File: config.mk
export PLATFORM = ihp-sg13g2
export DESIGN_NAME = if_fetch_unit
export DESIGN_NICKNAME = d
export VERILOG_FILES = /design/src/rtl/if_pkg.sv /design/src/rtl/fetch_skid_buf.sv /design/src/rtl/if_fetch_unit.sv
export SDC_FILE = /design/constraint.sdc
export NUM_CORES = 1
export LEC_CHECK = 0
export BUFFER_PORTS_ARGS = -buffer_cell sg13g2_buf_2
export CAP_MARGIN = 20
export CORE_MARGIN = 25
export CORE_UTILIZATION = 49
export CTS_BUF_LIST = sg13g2_buf_8
export CTS_CLUSTER_DIAMETER = 80
export CTS_CLUSTER_SIZE = 6
export DETAILED_ROUTE_END_ITERATION = 10
export PLACE_DENSITY = 0.74
export SLEW_MARGIN = 20
export SYNTH_ARGS = -nofsm -noshare
export SYNTH_HDL_FRONTEND = slang
export SYNTH_HIERARCHICAL = 1
export SYNTH_SLANG_ARGS = --single-unit
File: constraint.sdc
create_clock -name Clk -period 1.5 [get_ports Clk]
set_input_delay 0.15 -clock Clk [delete_from_list [all_inputs] [get_ports Clk]]
set_output_delay 0.15 -clock Clk [all_outputs]
set_load 0.05 [all_outputs]
File: src/rtl/if_pkg.sv
// Shared types and constants for the instruction-fetch stage.
// Fetch FSM encoding, PC step, alignment mask and buffer entry layout.
package if_pkg;

  typedef enum logic [1:0] {
    ST_FETCH = 2'd0,
    ST_DROP  = 2'd1,
    ST_HOLD  = 2'd2
  } fetch_state_e;

  localparam logic [31:0] PC_INC      = 32'd4;
  localparam logic [31:0] NOP_DEFAULT = 32'h0000_0000;
  localparam logic [31:0] ALIGN_MASK  = 32'hFFFF_FFFC;

  typedef struct packed {
    logic [31:0] instr;
    logic [31:0] pc4;
  } fetch_ent_t;

  function automatic logic [31:0] inc_pc(input logic [31:0] pc);
    return pc + PC_INC;
  endfunction

endpackage

File: src/rtl/fetch_skid_buf.sv
// One-entry holding buffer for a fetched word and its PC+4.
// Catches a transfer that lands while the stage is stalled.
module fetch_skid_buf
  import if_pkg::*;
(
  input  logic        Clk,
  input  logic        Rst,
  input  logic        load,
  input  logic        clear,
  input  logic [31:0] instr_in,
  input  logic [31:0] pc4_in,
  output logic        valid,
  output logic [31:0] instr,
  output logic [31:0] pc4
);

  fetch_ent_t ent_q;
  logic       valid_q;

  always_ff @(posedge Clk or negedge Rst) begin
    if (!Rst) begin
      valid_q <= 1'b0;
      ent_q   <= '0;
    end else if (clear) begin
      valid_q <= 1'b0;
      ent_q   <= '0;
    end else if (load) begin
      valid_q     <= 1'b1;
      ent_q.instr <= instr_in;
      ent_q.pc4   <= pc4_in;
    end
  end

  assign valid = valid_q;
  assign instr = ent_q.instr;
  assign pc4   = ent_q.pc4;

endmodule

File: src/rtl/if_fetch_unit.sv
// Instruction-fetch stage: PC, imem req/ready port, IF/ID drive.
// FETCH_PERF_CNT_EN adds saturating fetched/bubble counters.
module if_fetch_unit
  import if_pkg::*;
#(
  parameter logic [31:0] RESET_PC  = 32'h0000_0000,
  parameter logic [31:0] NOP_INSTR = NOP_DEFAULT
) (
  input  logic        Clk,
  input  logic        Rst,
  input  logic        Stall,
  input  logic        Redirect_valid,
  input  logic [31:0] Redirect_target,
  output logic        Imem_req,
  output logic [31:0] Imem_addr,
  input  logic        Imem_ready,
  input  logic [31:0] Imem_rdata,
  output logic [31:0] PCAdder_out,
  output logic [31:0] Instruction_out,
  output logic        IFID_flush,
  output logic        Fetch_valid
`ifdef FETCH_PERF_CNT_EN
  ,
  output logic [31:0] Perf_fetched,
  output logic [31:0] Perf_bubbles
`endif
);

  fetch_state_e state_q, state_d;
  logic [31:0]  pc_q, tgt_q;
  logic [31:0]  pc_inc, tgt_al;
  logic         req_q, xfer;
  logic         redir, stall_only, run;
  logic         drop_done, hold_go, fetch_go;
  logic         buf_load, buf_clear, buf_valid;
  logic [31:0]  buf_instr, buf_pc4;

  assign xfer       = req_q & Imem_ready;
  assign pc_inc     = inc_pc(pc_q);
  assign tgt_al     = Redirect_target & ALIGN_MASK;
  assign Imem_req   = req_q;
  assign Imem_addr  = pc_q;

  assign redir      = Redirect_valid;
  assign stall_only = !Redirect_valid & Stall;
  assign run        = !Redirect_valid & !Stall;

  assign drop_done  = (state_q == ST_DROP) & Imem_ready;
  assign hold_go    = (state_q == ST_HOLD) & buf_valid;
  assign fetch_go   = (state_q == ST_FETCH) & xfer;

  always_comb begin
    state_d   = state_q;
    buf_load  = 1'b0;
    buf_clear = 1'b0;
    unique case (state_q)
      ST_FETCH: begin
        if (Redirect_valid) begin
          state_d = (req_q && !Imem_ready) ? ST_DROP : ST_FETCH;
        end else if (xfer && Stall) begin
          state_d  = ST_HOLD;
          buf_load = 1'b1;
        end
      end
      ST_HOLD: begin
        if (Redirect_valid || !Stall) begin
          state_d   = ST_FETCH;
          buf_clear = 1'b1;
        end
      end
      ST_DROP: begin
        if (Imem_ready) state_d = ST_FETCH;
      end
      default: state_d = ST_FETCH;
    endcase
  end

  fetch_skid_buf u_buf (
    .Clk      (Clk),
    .Rst      (Rst),
    .load     (buf_load),
    .clear    (buf_clear),
    .instr_in (Imem_rdata),
    .pc4_in   (pc_inc),
    .valid    (buf_valid),
    .instr    (buf_instr),
    .pc4      (buf_pc4)
  );

  always_ff @(posedge Clk or negedge Rst) begin
    if (!Rst) begin
      state_q         <= ST_FETCH;
      req_q           <= 1'b0;
      pc_q            <= RESET_PC;
      tgt_q           <= RESET_PC;
      PCAdder_out     <= '0;
      Instruction_out <= NOP_INSTR;
      IFID_flush      <= 1'b0;
      Fetch_valid     <= 1'b0;
    end else begin
      state_q    <= state_d;
      req_q      <= (state_d != ST_HOLD);
      IFID_flush <= Redirect_valid;
      unique case (1'b1)
        redir: begin
          Instruction_out <= NOP_INSTR;
          Fetch_valid     <= 1'b0;
          // old request still outstanding: park target until it drains
          if (state_d == ST_DROP) tgt_q <= tgt_al;
          else pc_q <= tgt_al;
        end
        stall_only: begin
          if (drop_done) pc_q <= tgt_q;
        end
        run: begin
          Instruction_out <= NOP_INSTR;
          Fetch_valid     <= 1'b0;
          if (drop_done) begin
            pc_q <= tgt_q;
          end else if (hold_go) begin
            Instruction_out <= buf_instr;
            PCAdder_out     <= buf_pc4;
            Fetch_valid     <= 1'b1;
            pc_q            <= pc_inc;
          end else if (fetch_go) begin
            Instruction_out <= Imem_rdata;
            PCAdder_out     <= pc_inc;
            Fetch_valid     <= 1'b1;
            pc_q            <= pc_inc;
          end
        end
      endcase
    end
  end

`ifdef FETCH_PERF_CNT_EN
  always_ff @(posedge Clk or negedge Rst) begin
    if (!Rst) begin
      Perf_fetched <= '0;
      Perf_bubbles <= '0;
    end else begin
      if (Fetch_valid && Perf_fetched != 32'hFFFF_FFFF)
        Perf_fetched <= Perf_fetched + 32'd1;
      if (!Fetch_valid && Perf_bubbles != 32'hFFFF_FFFF)
        Perf_bubbles <= Perf_bubbles + 32'd1;
    end
  end
`endif

endmodule

==> results of run 1 <==
## per-layer routing
layer	global-route usage, %	vias to the layer above	wire (um)
Metal4	0	7	1420
Metal2	22.9	4175	22300
Metal3	14.1	226	18400
Metal1	-	4570	-
Metal5	0	-	41
## logic make-up after synthesis
logic type	count (synthesis)	share of synthesized area, %
AND/OR/NAND/NOR	393	19.3
flip-flops	194	50.8
buffers and inverters	166	8.57
XOR/XNOR	28	2.17
multiplexers	46	4.46
AO/OA/AOI/OAI	252	14.6
other	1	0.0388
## power groups by stage
stage / Combinational [mW] / Clock (mW) / Sequential, mW
final: 3.28 / 3.91 / 8.85
after global routing: 3.54 / 4.14 / 8.94
after CTS: 3.29 / 3.94 / 8.85
after detailed placement: 3.27 / 0 / 8.90
after global placement: 3.21 / 0 / 8.87
after floorplan: 1.47 / 0 / 9.61
## worst reg2reg max path: stages (launching register included)
cell,delay (ns)
dfrbpq_2,0.21
and4_2,0.25
nand4_1,0.13
buf_2,0.14
or3_2,0.22
xnor2_1,0.18
nand2_1,0.10
a21oi_2,0.07
## registers in the layout (all words and copies together) (netlist names)
register and cells:
PCAdder_out 32, Instruction_out 32, Fetch_valid 1, u_buf/valid 1, Imem_req 1, state_q 2, u_buf/instr 32, u_buf/pc4 32
Imem_addr 30, tgt_q 30, IFID_flush 1
## Yosys cell counts (6+ instances only)
master	instances	area, um2
a21o_1	17	216
a21oi_1	42	381
a21oi_2	45	653
a221oi_1	10	145
a22oi_1	48	521
and2_1	18	163
buf_1	59	428
buf_16	6	272
buf_2	25	227
buf_8	13	307
dfrbpq_1	194	9500
inv_1	60	327
mux2_1	46	835
nand2_1	117	849
nand2b_1	81	735
nand3_1	38	345
nand3b_1	12	152
nand4_1	28	305
nor2_1	18	131
nor2b_1	17	154
nor3_1	22	200
nor4_1	7	76.2
o21ai_1	90	816
or4_1	7	102
xnor2_1	20	290
xor2_1	8	116
## final timing paths
path / from / to / slack (ns) / depth (start not counted)
max in group asynchronous: Rst / u_buf/valid / 0.92 / 4
setup / recovery: Imem_addr[3] / u_buf/pc4[26] / 0.08 / 7
hold reg to reg: PCAdder_out[5] / PCAdder_out[5] / 0.28 / 2
hold / removal: Imem_rdata[7] / u_buf/instr[7] / 0.03 / 3
min in group asynchronous: Rst / u_buf/pc4[11] / 0.17 / 2
setup reg to reg: Imem_addr[3] / u_buf/pc4[26] / 0.08 / 7
## stage by stage
stage | hold slack (ns) | instances
final | 0.0257 | 1430
after global routing | 0.000657 | 1430
after CTS | 0.00206 | 1419
after detailed placement | 0.276 | 1362
after global placement | 0.272 | 1361
after floorplan | 0.182 | 1083
## timing repair
action                                 4_1_cts  5_1_grt
endpoints found under the hold margin        2        5
hold buffers                                 1        4
resized for setup                            0        8
setup endpoints to repair                    0       68
setup buffers                                0        7
## area by class of cell
cell class / instances / area [um2] / share of cell area (%)
multi-input combinational: 719 / 7640 / 34.4
clock buffer: 49 / 1160 / 5.21
tie: 4 / 29.0 / 0.131
sequential: 194 / 9520 / 42.9
clock inverter: 7 / 38.1 / 0.172
inverter: 60 / 327 / 1.47
timing repair buffer: 397 / 3490 / 15.7
==> impl_metrics.json, run 1 <==
{
  "dp_hpwl_mm": 33.2,
  "clock_path_buffers": 3,
  "crit_slowest_cell": "and4_2",
  "diodes": 0,
  "slew_violations": 0,
  "cts.htree.levels": 5,
  "layout_setup_ws_ns": 0.0825,
  "drive_gt1_share_pct": 23.4,
  "hold_path.class": "primary input to flop",
  "crit_fanout": 5,
  "vias": 8978,
  "worstPathArrival_ns": 1.60,
  "switching_share_pct": 25.2,
  "grt_first_pass_wirelength_mm": 64.6,
  "skew_ns": 0.0114,
  "worstMarginPinSlew_ns": 0.353,
  "maxCapViolations": 0,
  "p_switching_mw": 4.04,
  "post_dp_cell_area_mm2": 0.0208,
  "grt_pass1_vias": 9058,
  "outcome": "finished with violations",
  "netlist-cell-type-count": 36,
  "pre_cts_ws_ns": 0.0312,
  "power.leakage_nw": 1110,
  "fin_crit_sh_pct": 94.5,
  "seqPwrFrac_pct": 55.2,
  "crit_family": "simple AND/OR/NAND/NOR gates",
  "ir_drop_mv": 17.3,
  "cp.required_ns": 1.68,
  "clkTransAtPathRegs_ns": 0.03,
  "synth_flop_cell": "dfrbpq_1",
  "powerDensity_mw_per_mm2": 723,
  "cts_sinks": 194,
  "setup_violations": 0,
  "tns_ns": 0,
  "core_mm2": 0.0376,
  "start_kind": "flop",
  "syn_area_per_cell_um2": 17.3,
  "tap-cell-count": 0,
  "cp-end-kind": "flop",
  "yosysSeqAreaShare_pct": 50.8,
  "path_cells": "and4_2, nand4_1, buf_2, or3_2, xnor2_1, nand2_1, a21oi_2",
  "hold_viol": 0,
  "cts_tree": "done",
  "dr.pass1.iters": 5,
  "final_common_cell": "buf_2",
  "critPathKind": "flop to flop",
  "io_buffers": 163,
  "slew_headroom_pct": 85.9,
  "internal_power_mw": 12.0,
  "syn-instance-count": 1080,
  "insertion_delay_ns": 0.31,
  "fin_nets": 1494,
  "combPwrFrac_pct": 20.4,
  "fp.dieW_um": 245,
  "gp_congestion": 0.499,
  "drt_wl_total_mm": 42.2,
  "syn_area_mm2": 0.0187,
  "fmax_ghz": 0.705,
  "start_util_pct": 49.8,
  "drc_errors": 0,
  "ys_ff_latch": 194,
  "post-route-util_pct": 59.1,
  "drt_iter0_markers": 545,
  "yosysWarningCount": 4,
  "fp.dieArea_mm2": 0.0602,
  "cts_buffers": 49,
  "wire_per_inst_um": 29.5,
  "syn_to_final_growth_pct": 18.7,
  "antenna_found_initial": 0,
  "p_clk_share_pct": 24.4,
  "grt-ovfl-total": 0,
  "ios": 168,
  "grt_max_degree": 17,
  "rsz0062_at_grt": "yes",
  "drtAntennaViolNets": 0,
  "viasPerCell": 6.28,
  "finalPower_mw": 16.0,
  "dieHeight_um": 245,
  "clockRootBuffer": "buf_8",
  "grt.total_usage_pct": 9.04,
  "finalCriticalPeriod_ns": 1.42,
  "final_cell_mix": "buf_2, dfrbpq_1, buf_1, nand2_1, o21ai_1",
  "violations": "max-fanout violations",
  "critPathBufInv": 1,
  "rows": 51,
  "design_area_mm2": 0.0222,
  "nFillCells": 1952,
  "drv_fanout": 1,
  "critPathMaxStageDelay_ns": 0.25
}
No activity file was read; power rests on OpenSTA's default activity.
==> inputs of run 2 (changes only) <==
- GPL_TIMING_DRIVEN: unset -> 0
- clock period: 1.5 -> 1.2 ns (I/O delays scaled with it)
==> run 2 against run 1 <==
Against the previous run:
- the flow finishes with violations (max-fanout violations, negative setup slack)
- flip-flop and latch count unchanged
- worst hold slack got worse by 0.0089 ns
- final area increased by 23%
- routed wire length increased by 35%
- global-route usage increased by 2.3 points
- first-iteration DRC count increased by 93%
- non-clock buffer count increased by 173
- largest cell class unchanged
==> impl_metrics.json, run 2 (same netlist as run 1, synthesis figures left out) <==
{
  "dieHeight_um": 245,
  "cts.htree.levels": 5,
  "insertion_delay_ns": 0.32,
  "core_mm2": 0.0376,
  "fp.dieArea_mm2": 0.0602,
  "viasPerCell": 6.60,
  "power.leakage_nw": 949,
  "grt_max_degree": 17,
  "cp-end-kind": "flop",
  "fp.dieW_um": 245,
  "ir_drop_mv": 17.6,
  "critPathKind": "flop to flop",
  "diodes": 0,
  "cts_sinks": 194,
  "hold_ws_ns": 0.0168,
  "start_kind": "flop",
  "fmax_ghz": 0.632,
  "rows": 51,
  "syn_to_final_growth_pct": 45.5,
  "rsz0062_at_grt": "yes",
  "cp.required_ns": 1.39,
  "final_common_cell": "buf_2",
  "drc_errors": 0,
  "hold_viol": 0,
  "worstPathArrival_ns": 1.77,
  "slew_headroom_pct": 89.0,
  "multi_input_area_mm2": 0.00801,
  "nFillCells": 1507,
  "setup_violations": 167,
  "layout_setup_ws_ns": -0.383,
  "drtAntennaViolNets": 0,
  "grt_pass1_vias": 10300,
  "drt_wl_total_mm": 57.0,
  "outcome": "finished with violations",
  "worstMarginPinSlew_ns": 0.276,
  "seq_area_mm2": 0.00954,
  "drv_fanout": 1,
  "skew_ns": 0.0149,
  "clock_path_buffers": 3,
  "dp_hpwl_mm": 38.3,
  "final_cell_mix": "buf_2, dfrbpq_1, buf_1, buf_8, o21ai_1",
  "finalCriticalPeriod_ns": 1.58,
  "tap-cell-count": 0,
  "slew_violations": 0,
  "drive_gt1_share_pct": 35.8,
  "grt_first_pass_wirelength_mm": 78.5,
  "hold_path.class": "primary input to flop",
  "grt.total_usage_pct": 11.3,
  "grt-ovfl-total": 0,
  "drt_iter0_markers": 1051,
  "violations": "max-fanout violations, negative setup slack",
  "wire_per_inst_um": 35.6,
  "fin_nets": 1667,
  "clkTransAtPathRegs_ns": 0.03,
  "vias": 10600,
  "io_buffers": 163,
  "cts_buffers": 49,
  "cts_tree": "done",
  "powerDensity_mw_per_mm2": 783,
  "start_util_pct": 49.8,
  "dr.pass1.iters": 5,
  "post-route-util_pct": 72.5,
  "fin_crit_sh_pct": 132,
  "antenna_found_initial": 0,
  "gp_congestion": 0.505,
  "crit_fanout": 5,
  "clockRootBuffer": "buf_8",
  "maxCapViolations": 0,
  "ios": 168
}
## run 2: final cells by class
type / instances / area share (%)
Sequential cell: 194 / 35.1
Multi-Input combinational cell: 719 / 29.4
Timing Repair Buffer: 482 / 23.5
Buffer: 88 / 6.40
Clock buffer: 49 / 4.25
Inverter: 60 / 1.21
Clock inverter: 6 / 0.120
Tie cell: 4 / 0.107
## run 2: path summary, 6_finish.rpt
path | start | slack [ns] | depth (start not counted) | end
min in group asynchronous | Rst | 0.42 | 3 | u_buf/instr[1]
max reg2reg | Imem_addr[3] | -0.38 | 10 | u_buf/pc4[29]
min reg2reg | PCAdder_out[16] | 0.28 | 2 | PCAdder_out[16]
max in group asynchronous | Rst | 0.17 | 5 | Imem_addr[29]
min | Redirect_target[19] | 0.02 | 2 | tgt_q[19]
max | Imem_addr[3] | -0.38 | 10 | u_buf/pc4[29]
## run 2: power breakdown
| part | internal (mW) | switching, mW |
|---|---|---|
| registers | 10.5 | 0.607 |
| logic | 2.19 | 3.03 |
| clock network | 3.01 | 1.94 |
| total | 15.7 | 5.58 |
## run 2: critical path, cell delays in order (launching register included)
cell and delay [ns]:
dfrbpq_2 0.21, buf_1 0.12, nand4_1 0.13, buf_2 0.13
or4_1 0.17, buf_4 0.10, nor4_2 0.17, buf_2 0.16
xor2_1 0.13, nand2_1 0.08, a21oi_2 0.06
## run 2: what timing repair did
action,in CTS,in global routing
gates resized for setup,314,107
setup buffers,124,53
hold endpoints to repair,73,8
pin swaps,105,106
hold buffers,43,8
setup endpoints to repair,186,173
## run 2: per-stage QoR
stage                     setup TNS (ns)  worst slack (ns)  power (mW)  instance area (um2)  std cells
after floorplan                    -7.04            -0.286        13.9                18900       1083
after CTS                         -14.96            -0.302        20.8                25900       1554
final                             -26.49            -0.383        21.3                27200       1602
after global placement           -348.76             -1.65        15.3                20400       1246
after global routing              -33.77            -0.456        21.9                27200       1602
after detailed placement         -152.82             -1.53        15.4                21200       1351
## run 2: metal layers
layer	track usage, %	part of all wire, %	wire length, um
Metal5	0	0.55	313
Metal3	18.3	44	24800
Metal4	0.537	7.2	4100
Metal2	27.4	49	27700
==> inputs of run 3 (changes only) <==
- CORE_UTILIZATION: 49 -> 53
- HOLD_SLACK_MARGIN: unset -> 0.02
- PLACE_DENSITY: 0.74 -> 0.8
==> run 3 against run 2 <==
Against the previous run:
- the flow still finishes with violations (max-fanout violations, negative setup slack)
- global-route usage rose by 1.3 points
- routed wire length grew 13%
- register-to-register slack worse by 0.09 ns
==> impl_metrics.json, run 3 (same netlist as run 1, synthesis figures left out) <==
{
  "outcome": "finished with violations",
  "violations": "max-fanout violations, negative setup slack",
  "switching_share_pct": 27.1,
  "rrSetupSlack_ns": -0.48,
  "ir_drop_mv": 12.0,
  "design_area_mm2": 0.0276,
  "final_cell_mix": "buf_2, dfrbpq_1, buf_1, buf_8, o21ai_1",
  "cts_buffers": 49,
  "cp.required_ns": 1.38,
  "antenna_found_initial": 0,
  "hold_viol": 0,
  "maxCapViolations": 0,
  "drt_iter0_markers": 1239,
  "clockRootBuffer": "buf_8",
  "core_mm2": 0.0347,
  "dieHeight_um": 238,
  "drv_fanout": 1,
  "r2r-start": "Imem_addr[25]",
  "clock_path_buffers": 3,
  "seqPwrFrac_pct": 51.8,
  "slew_headroom_pct": 88.4,
  "layout_setup_ws_ns": -0.477,
  "grt-ovfl-total": 0,
  "hold_ws_ns": 0.0542,
  "tap-cell-count": 0,
  "nFillCells": 1102,
  "holdPathStages": 3,
  "cts_tree": "done",
  "start_util_pct": 54.0,
  "worstHoldStart": "Imem_ready",
  "wire_per_inst_um": 39.5,
  "vias": 11600,
  "power.leakage_nw": 782,
  "seq_area_mm2": 0.00954,
  "post_dp_cell_area_mm2": 0.0211,
  "syn_to_final_growth_pct": 47.8,
  "cts.htree.levels": 5,
  "fmax_ghz": 0.596,
  "grt.total_usage_pct": 12.6,
  "ios": 168,
  "r2r-end": "u_buf/pc4[31]",
  "drive_gt1_share_pct": 36.8,
  "start_kind": "flop",
  "crit_fanout": 6,
  "worstHoldEndpoint": "state_q[1]",
  "p_switching_mw": 5.85,
  "fin_nets": 1689,
  "viasPerCell": 7.16,
  "internal_power_mw": 15.8,
  "insertion_delay_ns": 0.31,
  "p_clk_share_pct": 23.0,
  "hold_path.class": "primary input to flop",
  "final_common_cell": "buf_2",
  "dp_hpwl_mm": 37.8,
  "clkTransAtPathRegs_ns": 0.04,
  "worstMarginPinSlew_ns": 0.290,
  "diodes": 0,
  "powerDensity_mw_per_mm2": 782,
  "combPwrFrac_pct": 25.2,
  "drtAntennaViolNets": 0,
  "worstPathArrival_ns": 1.86,
  "rsz0062_at_grt": "yes",
  "finalCriticalPeriod_ns": 1.68,
  "grt_pass1_vias": 10500,
  "grt_first_pass_wirelength_mm": 82.2,
  "skew_ns": 0.00893,
  "critPathKind": "flop to flop",
  "drt_wl_total_mm": 64.1,
  "rows": 49,
  "reg2reg_depth": 8,
  "multi_input_area_mm2": 0.00808,
  "slew_violations": 0,
  "fp.dieArea_mm2": 0.0566,
  "io_buffers": 163,
  "dr.pass1.iters": 5,
  "grt_max_degree": 17,
  "setup_violations": 158,
  "cts_sinks": 194,
  "cp-end-kind": "flop",
  "fin_crit_sh_pct": 140,
  "fp.dieW_um": 238,
  "drc_errors": 0,
  "gp_congestion": 0.512
}
## run 3: cell count changes in the layout (fill, tap and decap cells not counted), moves of 2 or more
| cell | delta |
|---|---|
| nand2_1 | -7 |
| nand2_2 | +7 |
| dlygate4sd3_1 | +12 |
| buf_16 | +2 |
| a21oi_2 | +5 |
| buf_2 | +9 |
| buf_4 | -4 |
| buf_1 | +2 |
| a21oi_1 | -5 |
## run 3: power groups by stage
stage,Clock [mW],Combinational [mW],Sequential [mW]
2_1_floorplan,0,1.89,12.0
3_3_place_gp,0,4.13,11.1
3_5_place_dp,0,4.33,11.1
4_1_cts,4.86,4.83,11.1
5_1_grt,5.20,5.71,11.3
6_report,4.98,5.45,11.2
## run 3: worst max-delay path, cell delays in order (launching register included)
cell      delay (ns)
dfrbpq_1        0.30
nand3_1         0.19
or4_1           0.24
buf_8           0.10
nor4_2          0.15
buf_2           0.17
xor2_1          0.16
nand2_1         0.12
a21oi_1         0.10
## run 3: how the worst max path moves through the flow
stage                         from            endpoint  cells past startpoint
floorplan             Imem_addr[2]       u_buf/pc4[26]                      8
global placement               Rst  Instruction_out[8]                      1
detailed placement  Redirect_valid      u_buf/instr[5]                     14
CTS                   Imem_addr[2]       u_buf/pc4[25]                     11
finish               Imem_addr[25]       u_buf/pc4[31]                      8
global route         Imem_addr[25]       u_buf/pc4[31]                      8
## run 3: layout make-up
type                    instances  area share [%]
multi-input cells             719            29.2
clock buffers                  49            4.18
flip-flops and latches        194            34.5
plain buffers                  82            6.10
clock inverters                 6           0.118
inverters                      60            1.19
repair buffers                510            24.6
tie cells                       4           0.105
## run 3: timing repair
item,CTS,global route
pin swaps,98,141
hold buffers,62,1
setup buffers,125,83
hold endpoints to repair,96,1
resized for setup,293,180
setup endpoints to repair,186,166
gates cloned,0,0
## run 3: per-stage QoR
stage | setup TNS, ns | std cells | power (mW) | utilization (%) | worst slack, ns
2_1_floorplan | -7.04 | 1083 | 13.9 | - | -0.286
3_3_place_gp | -339.96 | 1246 | 15.3 | 58.8 | -1.61
3_5_place_dp | -152.14 | 1350 | 15.4 | 61.0 | -1.52
4_1_cts | -15.29 | 1555 | 20.8 | 74.5 | -0.293
5_1_grt | -38.10 | 1624 | 22.2 | 79.7 | -0.507
6_report | -29.80 | 1624 | 21.6 | 79.7 | -0.477
## run 3: metal layers
layer	track usage (%)	wire length [um]	part of all wire, %	vias up
Metal1	-	-	-	4952
Metal2	30.6	28500	44	5502
Metal3	19.6	26200	41	1093
Metal5	0.0241	655	1.0	-
Metal4	1.59	8720	14	73
